$ cat src/rtl/debounce_pkg.sv
// debounce_pkg: shared constants, reset-level encodings and a width helper
// for the multi-channel button debouncer.
package debounce_pkg;

    // Default timing: 1200 clocks per tick is 100 us at 12 MHz.
    localparam int DEF_TICK_DIV     = 1200;
    localparam int DEF_STABLE_TICKS = 16;
    localparam int DEF_HOLD_TICKS   = 5000;

    // Level that the synchronisers and debounced outputs take on reset.
    typedef enum logic {
        LEVEL_LOW  = 1'b0,
        LEVEL_HIGH = 1'b1
    } reset_level_e;

    // Number of bits needed to hold values 0..value-1 (0 for value <= 1).
    function automatic int clog2(input int value);
        int result;
        int rem;
        result = 0;
        rem    = value - 1;
        while (rem > 0) begin
            result = result + 1;
            rem    = rem >> 1;
        end
        return result;
    endfunction

endpackage

$ cat src/rtl/debounce_multi_if.sv
// debounce_multi_if: button pins, enable and the debounced level/strobe
// outputs of debounce_multi bundled as one port.
interface debounce_multi_if #(
    parameter int NUM_CH = 4
) ();

    logic              en;
    logic [NUM_CH-1:0] btn_in;
    logic [NUM_CH-1:0] btn_level;
    logic [NUM_CH-1:0] btn_rise;
    logic [NUM_CH-1:0] btn_fall;
    logic [NUM_CH-1:0] btn_hold;

    // Board / consumer side: drives pins and enable, reads events.
    modport master (
        output en,
        output btn_in,
        input  btn_level,
        input  btn_rise,
        input  btn_fall,
        input  btn_hold
    );

    // Debouncer side.
    modport slave (
        input  en,
        input  btn_in,
        output btn_level,
        output btn_rise,
        output btn_fall,
        output btn_hold
    );

endinterface

$ cat src/rtl/debounce_chan.sv
// debounce_chan: one button channel. Synchroniser chain, tick-driven
// stability counter, debounced level with rise/fall strobes, and a
// long-press hold counter that only exists when DEBOUNCE_HOLD_EN is defined.
module debounce_chan
    import debounce_pkg::*;
#(
    parameter int           SYNC_STAGES  = 2,
    parameter int           STABLE_TICKS = DEF_STABLE_TICKS,
    parameter reset_level_e RESET_LEVEL  = LEVEL_LOW
`ifdef DEBOUNCE_HOLD_EN
    ,
    parameter int           HOLD_TICKS   = DEF_HOLD_TICKS
`endif
) (
    input  logic clk,
    input  logic rst_n,
    input  logic en,
    input  logic tick,
    input  logic pin,
    output logic level,
    output logic rise,
    output logic fall,
    output logic hold
);

    localparam logic RST_BIT = RESET_LEVEL;
    localparam int   CW      = clog2(STABLE_TICKS + 1);
    localparam logic [CW-1:0] C_LAST = CW'(STABLE_TICKS - 1);

    logic [SYNC_STAGES-1:0] sync_q;
    logic                   s;
    logic [CW-1:0]          stab_cnt;

    assign s = sync_q[SYNC_STAGES-1];

    // Synchroniser chain; keeps running regardless of en.
    always_ff @(posedge clk or negedge rst_n) begin
        if (!rst_n) begin
            sync_q <= {SYNC_STAGES{RST_BIT}};
        end else begin
            sync_q <= {sync_q[SYNC_STAGES-2:0], pin};
        end
    end

    // Count consecutive disagreeing tick samples; accept the new level on the last one.
    always_ff @(posedge clk or negedge rst_n) begin
        if (!rst_n) begin
            stab_cnt <= '0;
            level    <= RST_BIT;
            rise     <= 1'b0;
            fall     <= 1'b0;
        end else begin
            rise <= 1'b0;
            fall <= 1'b0;
            if (!en) begin
                stab_cnt <= '0;
            end else if (tick) begin
                if (s == level) begin
                    stab_cnt <= '0;
                end else if (stab_cnt == C_LAST) begin
                    level    <= s;
                    stab_cnt <= '0;
                    rise     <= s;
                    fall     <= ~s;
                end else begin
                    stab_cnt <= stab_cnt + CW'(1);
                end
            end
        end
    end

`ifdef DEBOUNCE_HOLD_EN
    localparam int HW = clog2(HOLD_TICKS + 1);
    localparam logic [HW-1:0] H_MAX = HW'(HOLD_TICKS);

    logic [HW-1:0] hold_cnt;

    // Count ticks of a held press; pulse once when the count first reaches the limit.
    always_ff @(posedge clk or negedge rst_n) begin
        if (!rst_n) begin
            hold_cnt <= '0;
            hold     <= 1'b0;
        end else begin
            hold <= 1'b0;
            if (!en || !level) begin
                hold_cnt <= '0;
            end else if (tick && (hold_cnt != H_MAX)) begin
                hold_cnt <= hold_cnt + HW'(1);
                hold     <= (hold_cnt == (H_MAX - HW'(1)));
            end
        end
    end
`else
    assign hold = 1'b0;
`endif

endmodule

$ cat src/rtl/debounce_multi.sv
// debounce_multi: N-channel push-button debouncer. One shared prescaler
// produces the sample tick; each channel is an independent debounce_chan.
// Define DEBOUNCE_HOLD_EN to build the per-channel long-press counters;
// otherwise btn_hold is constant 0.
module debounce_multi
    import debounce_pkg::*;
#(
    parameter int           NUM_CH       = 4,
    parameter int           SYNC_STAGES  = 2,
    parameter int           TICK_DIV     = DEF_TICK_DIV,
    parameter int           STABLE_TICKS = DEF_STABLE_TICKS,
    parameter reset_level_e RESET_LEVEL  = LEVEL_LOW,
    parameter int           HOLD_TICKS   = DEF_HOLD_TICKS
) (
    input  logic           clk,
    input  logic           rst_n,
    debounce_multi_if.slave bus
);

    localparam int PW = clog2(TICK_DIV + 1);
    localparam logic [PW-1:0] P_LAST = PW'(TICK_DIV - 1);

    // Reject parameter values outside the supported ranges at elaboration.
    if (NUM_CH < 1 || NUM_CH > 32) begin : g_bad_num_ch
        $error("debounce_multi: NUM_CH must be 1..32");
    end
    if (SYNC_STAGES < 2 || SYNC_STAGES > 4) begin : g_bad_sync
        $error("debounce_multi: SYNC_STAGES must be 2..4");
    end
    if (TICK_DIV < 1 || TICK_DIV > 65535) begin : g_bad_tick_div
        $error("debounce_multi: TICK_DIV must be 1..65535");
    end
    if (STABLE_TICKS < 2 || STABLE_TICKS > 255) begin : g_bad_stable
        $error("debounce_multi: STABLE_TICKS must be 2..255");
    end
    if (HOLD_TICKS < 1) begin : g_bad_hold
        $error("debounce_multi: HOLD_TICKS must be at least 1");
    end

    logic [PW-1:0]     pre_cnt;
    logic              tick;
    logic [NUM_CH-1:0] level_v;
    logic [NUM_CH-1:0] rise_v;
    logic [NUM_CH-1:0] fall_v;
    logic [NUM_CH-1:0] hold_v;

    assign tick = bus.en && (pre_cnt == P_LAST);

    // Shared prescaler; parked at 0 while sampling is disabled.
    always_ff @(posedge clk or negedge rst_n) begin
        if (!rst_n) begin
            pre_cnt <= '0;
        end else if (!bus.en || tick) begin
            pre_cnt <= '0;
        end else begin
            pre_cnt <= pre_cnt + PW'(1);
        end
    end

    for (genvar i = 0; i < NUM_CH; i++) begin : g_chan
        debounce_chan #(
            .SYNC_STAGES  (SYNC_STAGES),
            .STABLE_TICKS (STABLE_TICKS),
            .RESET_LEVEL  (RESET_LEVEL)
`ifdef DEBOUNCE_HOLD_EN
            ,
            .HOLD_TICKS   (HOLD_TICKS)
`endif
        ) u_chan (
            .clk   (clk),
            .rst_n (rst_n),
            .en    (bus.en),
            .tick  (tick),
            .pin   (bus.btn_in[i]),
            .level (level_v[i]),
            .rise  (rise_v[i]),
            .fall  (fall_v[i]),
            .hold  (hold_v[i])
        );
    end

    assign bus.btn_level = level_v;
    assign bus.btn_rise  = rise_v;
    assign bus.btn_fall  = fall_v;
    assign bus.btn_hold  = hold_v;

endmodule

$ cat src/flat_wrapper.sv
// flat-port wrapper written by rule: the top's interface ports become plain ports
module debounce_multi_flat import debounce_pkg::*;
#(
    parameter int           NUM_CH       = 4,
    parameter int           SYNC_STAGES  = 2,
    parameter int           TICK_DIV     = DEF_TICK_DIV,
    parameter int           STABLE_TICKS = DEF_STABLE_TICKS,
    parameter reset_level_e RESET_LEVEL  = LEVEL_LOW,
    parameter int           HOLD_TICKS   = DEF_HOLD_TICKS
)
  (clk, rst_n, bus_en, bus_btn_in, bus_btn_level, bus_btn_rise, bus_btn_fall, bus_btn_hold);
  debounce_multi_if #(.NUM_CH(NUM_CH)) bus_i ();
  input  logic clk;
  input  logic rst_n;
  input wire logic [$bits(bus_i.en)-1:0] bus_en;
  input wire logic [$bits(bus_i.btn_in)-1:0] bus_btn_in;
  output wire logic [$bits(bus_i.btn_level)-1:0] bus_btn_level;
  output wire logic [$bits(bus_i.btn_rise)-1:0] bus_btn_rise;
  output wire logic [$bits(bus_i.btn_fall)-1:0] bus_btn_fall;
  output wire logic [$bits(bus_i.btn_hold)-1:0] bus_btn_hold;
  assign bus_i.en = bus_en;
  assign bus_i.btn_in = bus_btn_in;
  assign bus_btn_level = bus_i.btn_level;
  assign bus_btn_rise = bus_i.btn_rise;
  assign bus_btn_fall = bus_i.btn_fall;
  assign bus_btn_hold = bus_i.btn_hold;
  debounce_multi #(.NUM_CH(NUM_CH), .SYNC_STAGES(SYNC_STAGES), .TICK_DIV(TICK_DIV), .STABLE_TICKS(STABLE_TICKS), .RESET_LEVEL(RESET_LEVEL), .HOLD_TICKS(HOLD_TICKS)) u_core (.clk(clk), .rst_n(rst_n), .bus(bus_i));
endmodule
$ cat config.mk
export PLATFORM = ihp-sg13g2
export DESIGN_NAME = debounce_multi_flat
export DESIGN_NICKNAME = d
export VERILOG_FILES = /design/src/rtl/debounce_pkg.sv /design/src/rtl/debounce_multi_if.sv /design/src/rtl/debounce_chan.sv /design/src/rtl/debounce_multi.sv /design/src/flat_wrapper.sv
export SDC_FILE = /design/constraint.sdc
export NUM_CORES = 1
export LEC_CHECK = 0
export BUFFER_PORTS_ARGS = -buffer_cell sg13g2_buf_2
export CORE_ASPECT_RATIO = 0.8
export CORE_MARGIN = 24
export CORE_UTILIZATION = 64
export CTS_BUF_LIST = sg13g2_buf_4
export DETAILED_ROUTE_END_ITERATION = 12
export PLACE_DENSITY_LB_ADDON = 0.12
export SLEW_MARGIN = 10
export SYNTH_ARGS = -nofsm -noshare
export SYNTH_HDL_FRONTEND = slang
export SYNTH_HIERARCHICAL = 1
export SYNTH_SLANG_ARGS = --single-unit
$ cat constraint.sdc
create_clock -name clk -period 3.3 [get_ports clk]
set_input_delay 0.66 -clock clk [delete_from_list [all_inputs] [get_ports clk]]
set_output_delay 0.66 -clock clk [all_outputs]
set_load 0.01 [all_outputs]
Yosys cells after proc, flatten, opt, wreduce, memory -nomap -nowiden
Index checks and enable logic that the tools add are counted.

operators by class
  eq/ne operators = 10
  mux-type cells = 49
  reduce and logical (&&, ||, !) cells = 7
  bitwise logic cells = 8
  $add $sub $neg = 5

operator list
  cell                     count
  $mux W5                  16
  $mux W1                  32
  $add A5 B1 Y5 const B    4
  $eq A5 B4 Y1 const B     4
  $reduce_and A4 Y1        4
  $add A11 B1 Y11 const B  1
  $eq A11 B11 Y1 const B   1
  $mux W11                 1
  $not A1 Y1               8
  $eq A1 B1 Y1             4
  $ne A2 B1 Y1 const B     1
  $logic_and A1 B1 Y1      1
  $logic_not A1 Y1         1
  $logic_or A1 B1 Y1       1

storage, ports and cells
  bits in registers = 51
  word-level logic and storage cells = 100

Longest topological paths before layout
Gate-level depths: netlist of run 1.

  depth after elaboration = 5
  mapped depth = 7
  gate-level depth less buffers = 7

Cells and area by module
Netlist of run 1, hierarchy kept.

modules (own cells, without submodules)
  module          sequential area each (µm²)  times used  area an instance (µm²)  cells each
  debounce_chan   489.9                       4           810.9                   44
  debounce_multi  538.9                       1           945.3                   52

Least setup slack after synthesis of run 1
OpenSTA, ideal clock, no wires.

  path kind = input port to flip-flop
  start = in bus_en
  end = reg u_core.g_chan[0].u_chan.level
  path buffers = 0
  slack = 1233 ps
  data arrival time = 1948 ps
  cell stages on the path = 6
  path through = inv_1 > nor3_1 > inv_2 > nor3_2 > nand3_1 > mux2_1

between the ends
  word-level cells in the longest chain between the ends = 2

ends and longest elaborated chain
  what                         RTL line              text
  start, declared              flat_wrapper.sv:15    input wire logic [$bits(bus_i.en)-1:0] bus_en;
  $logic_and A1 B1 Y1          debounce_multi.sv:47  assign tick = bus.en && (pre_cnt == P_LAST);
  named net u_core.tick        debounce_multi.sv:41  logic tick;
  $reduce_and A4 Y1 (no line)  -
  end signal, assigned         debounce_chan.sv:61   level <= s;
  end, declared                debounce_chan.sv:20   output logic level,

The timed path passes the listed nets, and every way through them passes these cells.
A chain may end at the register's enable or synchronous reset.

Worst setup path after layout of run 1
  start = in bus_en
  end = reg u_core.g_chan[2].u_chan.level

between the ends
  word-level cells in the longest chain between the ends = 2

ends and longest elaborated chain
  what                         RTL line
  $logic_and A1 B1 Y1          debounce_multi.sv:47
  named net u_core.tick        debounce_multi.sv:41
  $reduce_and A4 Y1 (no line)  -
  end signal, assigned         debounce_chan.sv:61
  end, declared                debounce_chan.sv:20

The timed path passes the listed nets, and every way through them passes these cells.

==> results of run 1 <==
[metrics by stage]
stage / cells / total power [mW] / utilization
CTS: 267 / 1.11 / 0.743
finish: 267 / 1.10 / 0.743
floorplan: 228 / 0.863 / -
global placement: 253 / 0.877 / 0.717
global route: 267 / 1.13 / 0.743
detailed placement: 253 / 0.878 / 0.717
[power breakdown]
part	switching, mW	total [mW]	internal, mW
clock network	0.127	0.232	0.105
registers	0.00448	0.842	0.837
logic	0.0187	0.0259	0.00712
total	0.150	1.10	0.949
[path summary, 6_finish.rpt]
kind / cells past startpoint / slack, ps / to
setup / recovery: 9 / 1290 / u_core/g_chan[2].u_chan/level$_DFFE_PN0P_
hold / removal: 0 / 190 / u_core/g_chan[1].u_chan/sync_q[1]$_DFF_PN0_
setup reg to reg: 9 / 1340 / u_core/g_chan[2].u_chan/level$_DFFE_PN0P_
hold reg to reg: 0 / 190 / u_core/g_chan[1].u_chan/sync_q[1]$_DFF_PN0_
max in group asynchronous: 4 / 1890 / u_core/g_chan[1].u_chan/stab_cnt[0]$_DFFE_PN0P_
min in group asynchronous: 1 / 650 / u_core/g_chan[0].u_chan/fall$_DFF_PN0_
[worst register-to-register path: cells and delay by family (launching register included)]
kind | cells | stage delay [ps]
buf+inv | 3 | 440
flops | 1 | 250
mux | 1 | 170
simple gates | 5 | 990
[layout make-up]
cell class | count | area (um^2)
tie cells | 4 | 29.0
flip-flops and latches | 51 | 2500
inverters | 22 | 134
multi-input cells | 147 | 1500
repair buffers | 29 | 243
fillers | 259 | 1580
clock inverters | 5 | 27.2
clock buffers | 9 | 131
[logic make-up after synthesis]
kind of cell	after synthesis	synth area share
AOI/OAI and AO/OA	33	0.0800
xor gates and xnor gates	14	0.0485
buffers and inverters	26	0.0390
DFF	51	0.596
muxes	8	0.0347
other	4	0.00693
and+or+nand+nor	92	0.194
[cells in the mapped netlist, drive strengths merged]
library cell,n,area (um^2)
inv,22,134
nand4,4,43.5
nor3,15,165
nand2b,4,36.3
a21o,4,50.8
nand3,6,54.4
mux2,8,145
dfrbpq,51,2500
o21ai,9,81.6
nor2,29,210
tielo,4,29.0
and4,1,16.3
xor2,5,72.6
a21oi,8,72.6
a22oi,12,130
buf,4,29.0
nor2b,13,118
xnor2,9,131
and3,4,50.8
nand2,16,120
[per-layer routing]
layer,up-vias,routed length (um),global-route usage
Metal1,870,-,-
Metal5,-,0,0
Metal4,0,205,0.00199
Metal3,36,2740,0.0882
Metal2,719,3000,0.126
[state kept, by name, indices dropped and copies added, names as in the netlist]
name                           cells
u_core/g_chan.u_chan/fall          4
u_core/g_chan.u_chan/sync_q        8
u_core/pre_cnt                    11
u_core/g_chan.u_chan/stab_cnt     20
u_core/g_chan.u_chan/level         4
u_core/g_chan.u_chan/rise          4
==> impl_metrics.env, run 1 <==
export IMPL_fp_dieH_um=120
export IMPL_antenna_cells=0
export IMPL_finalWirelength_mm=5.95
export IMPL_hpwl_mm=4.36
export IMPL_dr_pass1_iters=4
export IMPL_drive_above_1_share=0.169
export IMPL_synth_seq_area_share=0.596
export IMPL_viasPerCell=6.09
export IMPL_cts_sink_count=51
export IMPL_status="finished clean"
export IMPL_grt_pass1_wl_mm=9.82
export IMPL_drtIter0Drc=101
export IMPL_drc=0
export IMPL_root_buffer="buf_4"
export IMPL_skew_ps=7.25
export IMPL_holdBufCountCts=0
export IMPL_end_kind="flop"
export IMPL_hold_path_class="reg -> reg"
export IMPL_whs_ps=195
export IMPL_synth_cells=228
export IMPL_max_freq_mhz=498
export IMPL_avgSynthCellArea_um2=18.4
export IMPL_gp_congestion=0.495
export IMPL_fin_crit_sh=0.609
export IMPL_syn_nets=235
export IMPL_grt_max_degree=9
export IMPL_critical_path_arrival_ps=2120
export IMPL_crit_fanout=8
export IMPL_dp_slack_ps=1090
export IMPL_ioPinCount=23
export IMPL_wl_per_cell_um=22.3
export IMPL_cts_max_path_buffers=2
export IMPL_crit_type="in -> reg"
export IMPL_ys_warn_count=8
export IMPL_max_stage_delay_ps=440
export IMPL_required_ps=3410
export IMPL_clock_latency_ps=230
export IMPL_critical_path_startpoint_type="primary input"
export IMPL_ant_nets=0
export IMPL_drv_fanout=0
export IMPL_startpoint="bus_en"
export IMPL_num_vias=1625
export IMPL_nWellTaps=0
export IMPL_cts_tree="built"
export IMPL_setup_viol=0
export IMPL_crit_family="simple AND/OR/NAND/NOR gates"
export IMPL_rsz0062_at_grt="false"
export IMPL_setup_tns_ps=0
export IMPL_antenna_found_initial=0
export IMPL_setup_slack_ps=1290
export IMPL_synth_area_mm2=0.00419
export IMPL_cts_resized=0
export IMPL_r2r_start="u_core/pre_cnt[0]$_DFF_PN0_"
export IMPL_drv_slew=0
export IMPL_ys_ff_latch=51
export IMPL_cp_common_cell="buf_1"
export IMPL_timing_slew_headroom=0.794
export IMPL_crit_chain="buf_2, inv_1, nor3_1, buf_1, buf_1, inv_2, nor3_2, nand3_1, mux2_1"
export IMPL_clkSlewWorstSetupHoldPaths_ps=50
export IMPL_drv_cap=0
export IMPL_layout_min_cycle_time_ps=2010
export IMPL_overflow=0
export IMPL_final_hold_viol_count=0
export IMPL_mostFrequentLayoutCell="dfrbpq_1"
export IMPL_final_area_mm2=0.00456
export IMPL_ys_types=23
export IMPL_p_leak_nw=120
export IMPL_portBuffers=18
export IMPL_fin_nets=271
export IMPL_postCtsSetupRepairBufs=0
export IMPL_worst_slew_pin_transition_ps=515
export IMPL_path_buf_inv=5
export IMPL_cts_max_level=3
export IMPL_numCtsBuffers=9
export IMPL_grt_use_total=0.0528
export IMPL_coreArea_mm2=0.00614
export IMPL_place_area_mm2=0.00440
export IMPL_start_util=0.682
export IMPL_die_w_um=138
export IMPL_first_global_vias=1687
export IMPL_syn2layout_area_growth_pct=8.88
export IMPL_min_from="u_core/g_chan[1].u_chan/sync_q[0]$_DFF_PN0_"
export IMPL_dieArea_mm2=0.0167
export IMPL_num_rows=18
export IMPL_worst_path_max_delay_cell="nor3_1"
export IMPL_p_per_area_mw_per_mm2=241
export IMPL_ir_drop_v=0.00229
export IMPL_final_cell_mix="dfrbpq_1, nor2_1, inv_1"
Note: power is estimated with default switching activity, not from simulation.
==> run 2, diff against run 1 <==
Settings changed: CORE_UTILIZATION 64 to 54.
Clock period 3.3 ns to 1.8 ns, I/O delays scaled along.
==> run 2 against run 1 <==
Critical path depth fell by 1. Register-to-register slack got worse by 1000 ps. Combinational power rose by 84%. Sequential power rose by 83%. Wire length fell by 6.9%. Via count fell by 2.0%. Largest cell class unchanged.
==> impl_metrics.env, run 2 (synthesis results as in run 1) <==
export IMPL_status="finished clean"
export IMPL_r2r_start="u_core/pre_cnt[0]$_DFF_PN0_"
export IMPL_layout_min_cycle_time_ps=1480
export IMPL_hpwl_mm=4.16
export IMPL_root_buffer="buf_4"
export IMPL_ioPinCount=23
export IMPL_crit_fanout=7
export IMPL_mostFrequentLayoutCell="dfrbpq_1"
export IMPL_dr_pass1_iters=4
export IMPL_clock_latency_ps=240
export IMPL_max_freq_mhz=676
export IMPL_num_vias=1592
export IMPL_p_leak_nw=194
export IMPL_fin_crit_sh=0.822
export IMPL_setup_tns_ps=0
export IMPL_rsz0062_at_grt="false"
export IMPL_nWellTaps=0
export IMPL_cts_sink_count=51
export IMPL_end_kind="flop"
export IMPL_clkSlewWorstSetupHoldPaths_ps=50
export IMPL_start_util=0.563
export IMPL_crit_type="reg -> reg"
export IMPL_cts_max_level=3
export IMPL_wl_metal3_mm=2.50
export IMPL_fin_nets=276
export IMPL_ir_drop_v=0.00257
export IMPL_antenna_cells=0
export IMPL_postCtsSetupRepairBufs=0
export IMPL_pwr_share_clk=0.213
export IMPL_setup_viol=0
export IMPL_internal_power_mw=1.74
export IMPL_gp_congestion=0.495
export IMPL_hold_path_class="reg -> reg"
export IMPL_wl_per_cell_um=20.4
export IMPL_wl_metal4_um=51
export IMPL_num_rows=20
export IMPL_power_frac_comb=0.024
export IMPL_die_w_um=146
export IMPL_skew_ps=5.35
export IMPL_required_ps=1920
export IMPL_grt_pass1_wl_mm=9.28
export IMPL_worst_slew_pin_transition_ps=346
export IMPL_drv_slew=0
export IMPL_finalWirelength_mm=5.54
export IMPL_p_per_area_mw_per_mm2=439
export IMPL_fp_dieH_um=127
export IMPL_viasPerCell=5.85
export IMPL_startpoint="u_core/pre_cnt[0]$_DFF_PN0_"
export IMPL_min_from="u_core/g_chan[3].u_chan/sync_q[0]$_DFF_PN0_"
export IMPL_seqPwrFrac=0.764
export IMPL_drc=0
export IMPL_cts_resized=0
export IMPL_final_cell_mix="dfrbpq_1, nor2_1, inv_1"
export IMPL_drtIter0Drc=86
export IMPL_first_global_vias=1642
export IMPL_drive_above_1_share=0.169
export IMPL_timing_slew_headroom=0.862
export IMPL_antenna_found_initial=0
export IMPL_portBuffers=18
export IMPL_wirelength_metal2_mm=2.99
export IMPL_whs_ps=196
export IMPL_cts_tree="built"
export IMPL_coreArea_mm2=0.00744
export IMPL_grt_max_degree=9
export IMPL_holdBufCountCts=0
export IMPL_syn2layout_area_growth_pct=9.92
export IMPL_switching_share=0.137
export IMPL_reg_top3="u_core/g_chan.u_chan/stab_cnt (20), u_core/pre_cnt (11), u_core/g_chan.u_chan/sync_q (8)"
export IMPL_final_hold_viol_count=0
export IMPL_power_mw=2.02
export IMPL_critical_path_startpoint_type="flop"
export IMPL_regMostFlops="u_core/g_chan.u_chan/stab_cnt"
export IMPL_largest_reg_flops=20
export IMPL_grt_use_total=0.0439
export IMPL_drv_cap=0
export IMPL_critical_path_arrival_ps=1600
export IMPL_drv_fanout=0
export IMPL_numCtsBuffers=9
export IMPL_overflow=0
export IMPL_ant_nets=0
export IMPL_p_sw_mw=0.278
export IMPL_dieArea_mm2=0.0186
export IMPL_fillers=392
export IMPL_cts_max_path_buffers=2
-- run 2: cell types whose count changed in the layout (fill, tap and decap cells not counted) --
cell    change
buf_1       +5
nor3_1      -1
nor3_2      +1
-- run 2: worst paths after layout --
path | end | slack, ps | cells past startpoint
hold reg to reg | u_core/g_chan[3].u_chan/sync_q[1]$_DFF_PN0_ | 200 | 0
max in group asynchronous | u_core/g_chan[2].u_chan/rise$_DFF_PN0_ | 1010 | 3
hold / removal | u_core/g_chan[3].u_chan/sync_q[1]$_DFF_PN0_ | 200 | 0
setup / recovery | u_core/g_chan[0].u_chan/level$_DFFE_PN0P_ | 320 | 8
setup reg to reg | u_core/g_chan[0].u_chan/level$_DFFE_PN0P_ | 320 | 8
min in group asynchronous | u_core/pre_cnt[6]$_DFF_PN0_ | 490 | 2
-- run 2: cell type report --
type,instances,area (um^2),area share
sequential,51,2500,0.543
multi-input combinational,147,1510,0.327
timing repair buffer,34,279,0.0607
inverter,22,134,0.0292
clock buffer,9,131,0.0284
tie,4,29.0,0.00630
clock inverter,5,27.2,0.00591
-- run 2: metrics by stage --
step | util | instance area, um^2 | worst slack [ps] | std cells
floorplan | - | 4200 | 306 | 228
global placement | 0.598 | 4450 | 384 | 258
detailed placement | 0.598 | 4450 | 343 | 258
CTS | 0.619 | 4600 | 319 | 272
global route | 0.619 | 4600 | 193 | 272
finish | 0.619 | 4600 | 321 | 272
-- run 2: critical path: stages (launching register included) --
cell and delay [ps]:
dfrbpq_1 240, and4_2 250, nand2_2 80, nor3_2 80, buf_1 190, inv_2 80, nor3_2 90, nand3_1 170
mux2_1 180
-- run 2: routing by layer --
metal / global-route usage / vias to the layer above / share of wire
Metal1: - / 877 / -
Metal2: 0.108 / 700 / 0.54
Metal3: 0.0718 / 15 / 0.45
Metal4: 0 / 0 / 0.0092
Metal5: 0 / - / 0
-- run 2: power by group through the flow --
stage	combinational, mW	clock, mW	sequential [mW]
finish	0.0477	0.429	1.54
detailed placement	0.0478	0	1.56
CTS	0.0480	0.444	1.54
floorplan	0.0201	0	1.56
global placement	0.0482	0	1.56
global route	0.0548	0.489	1.54
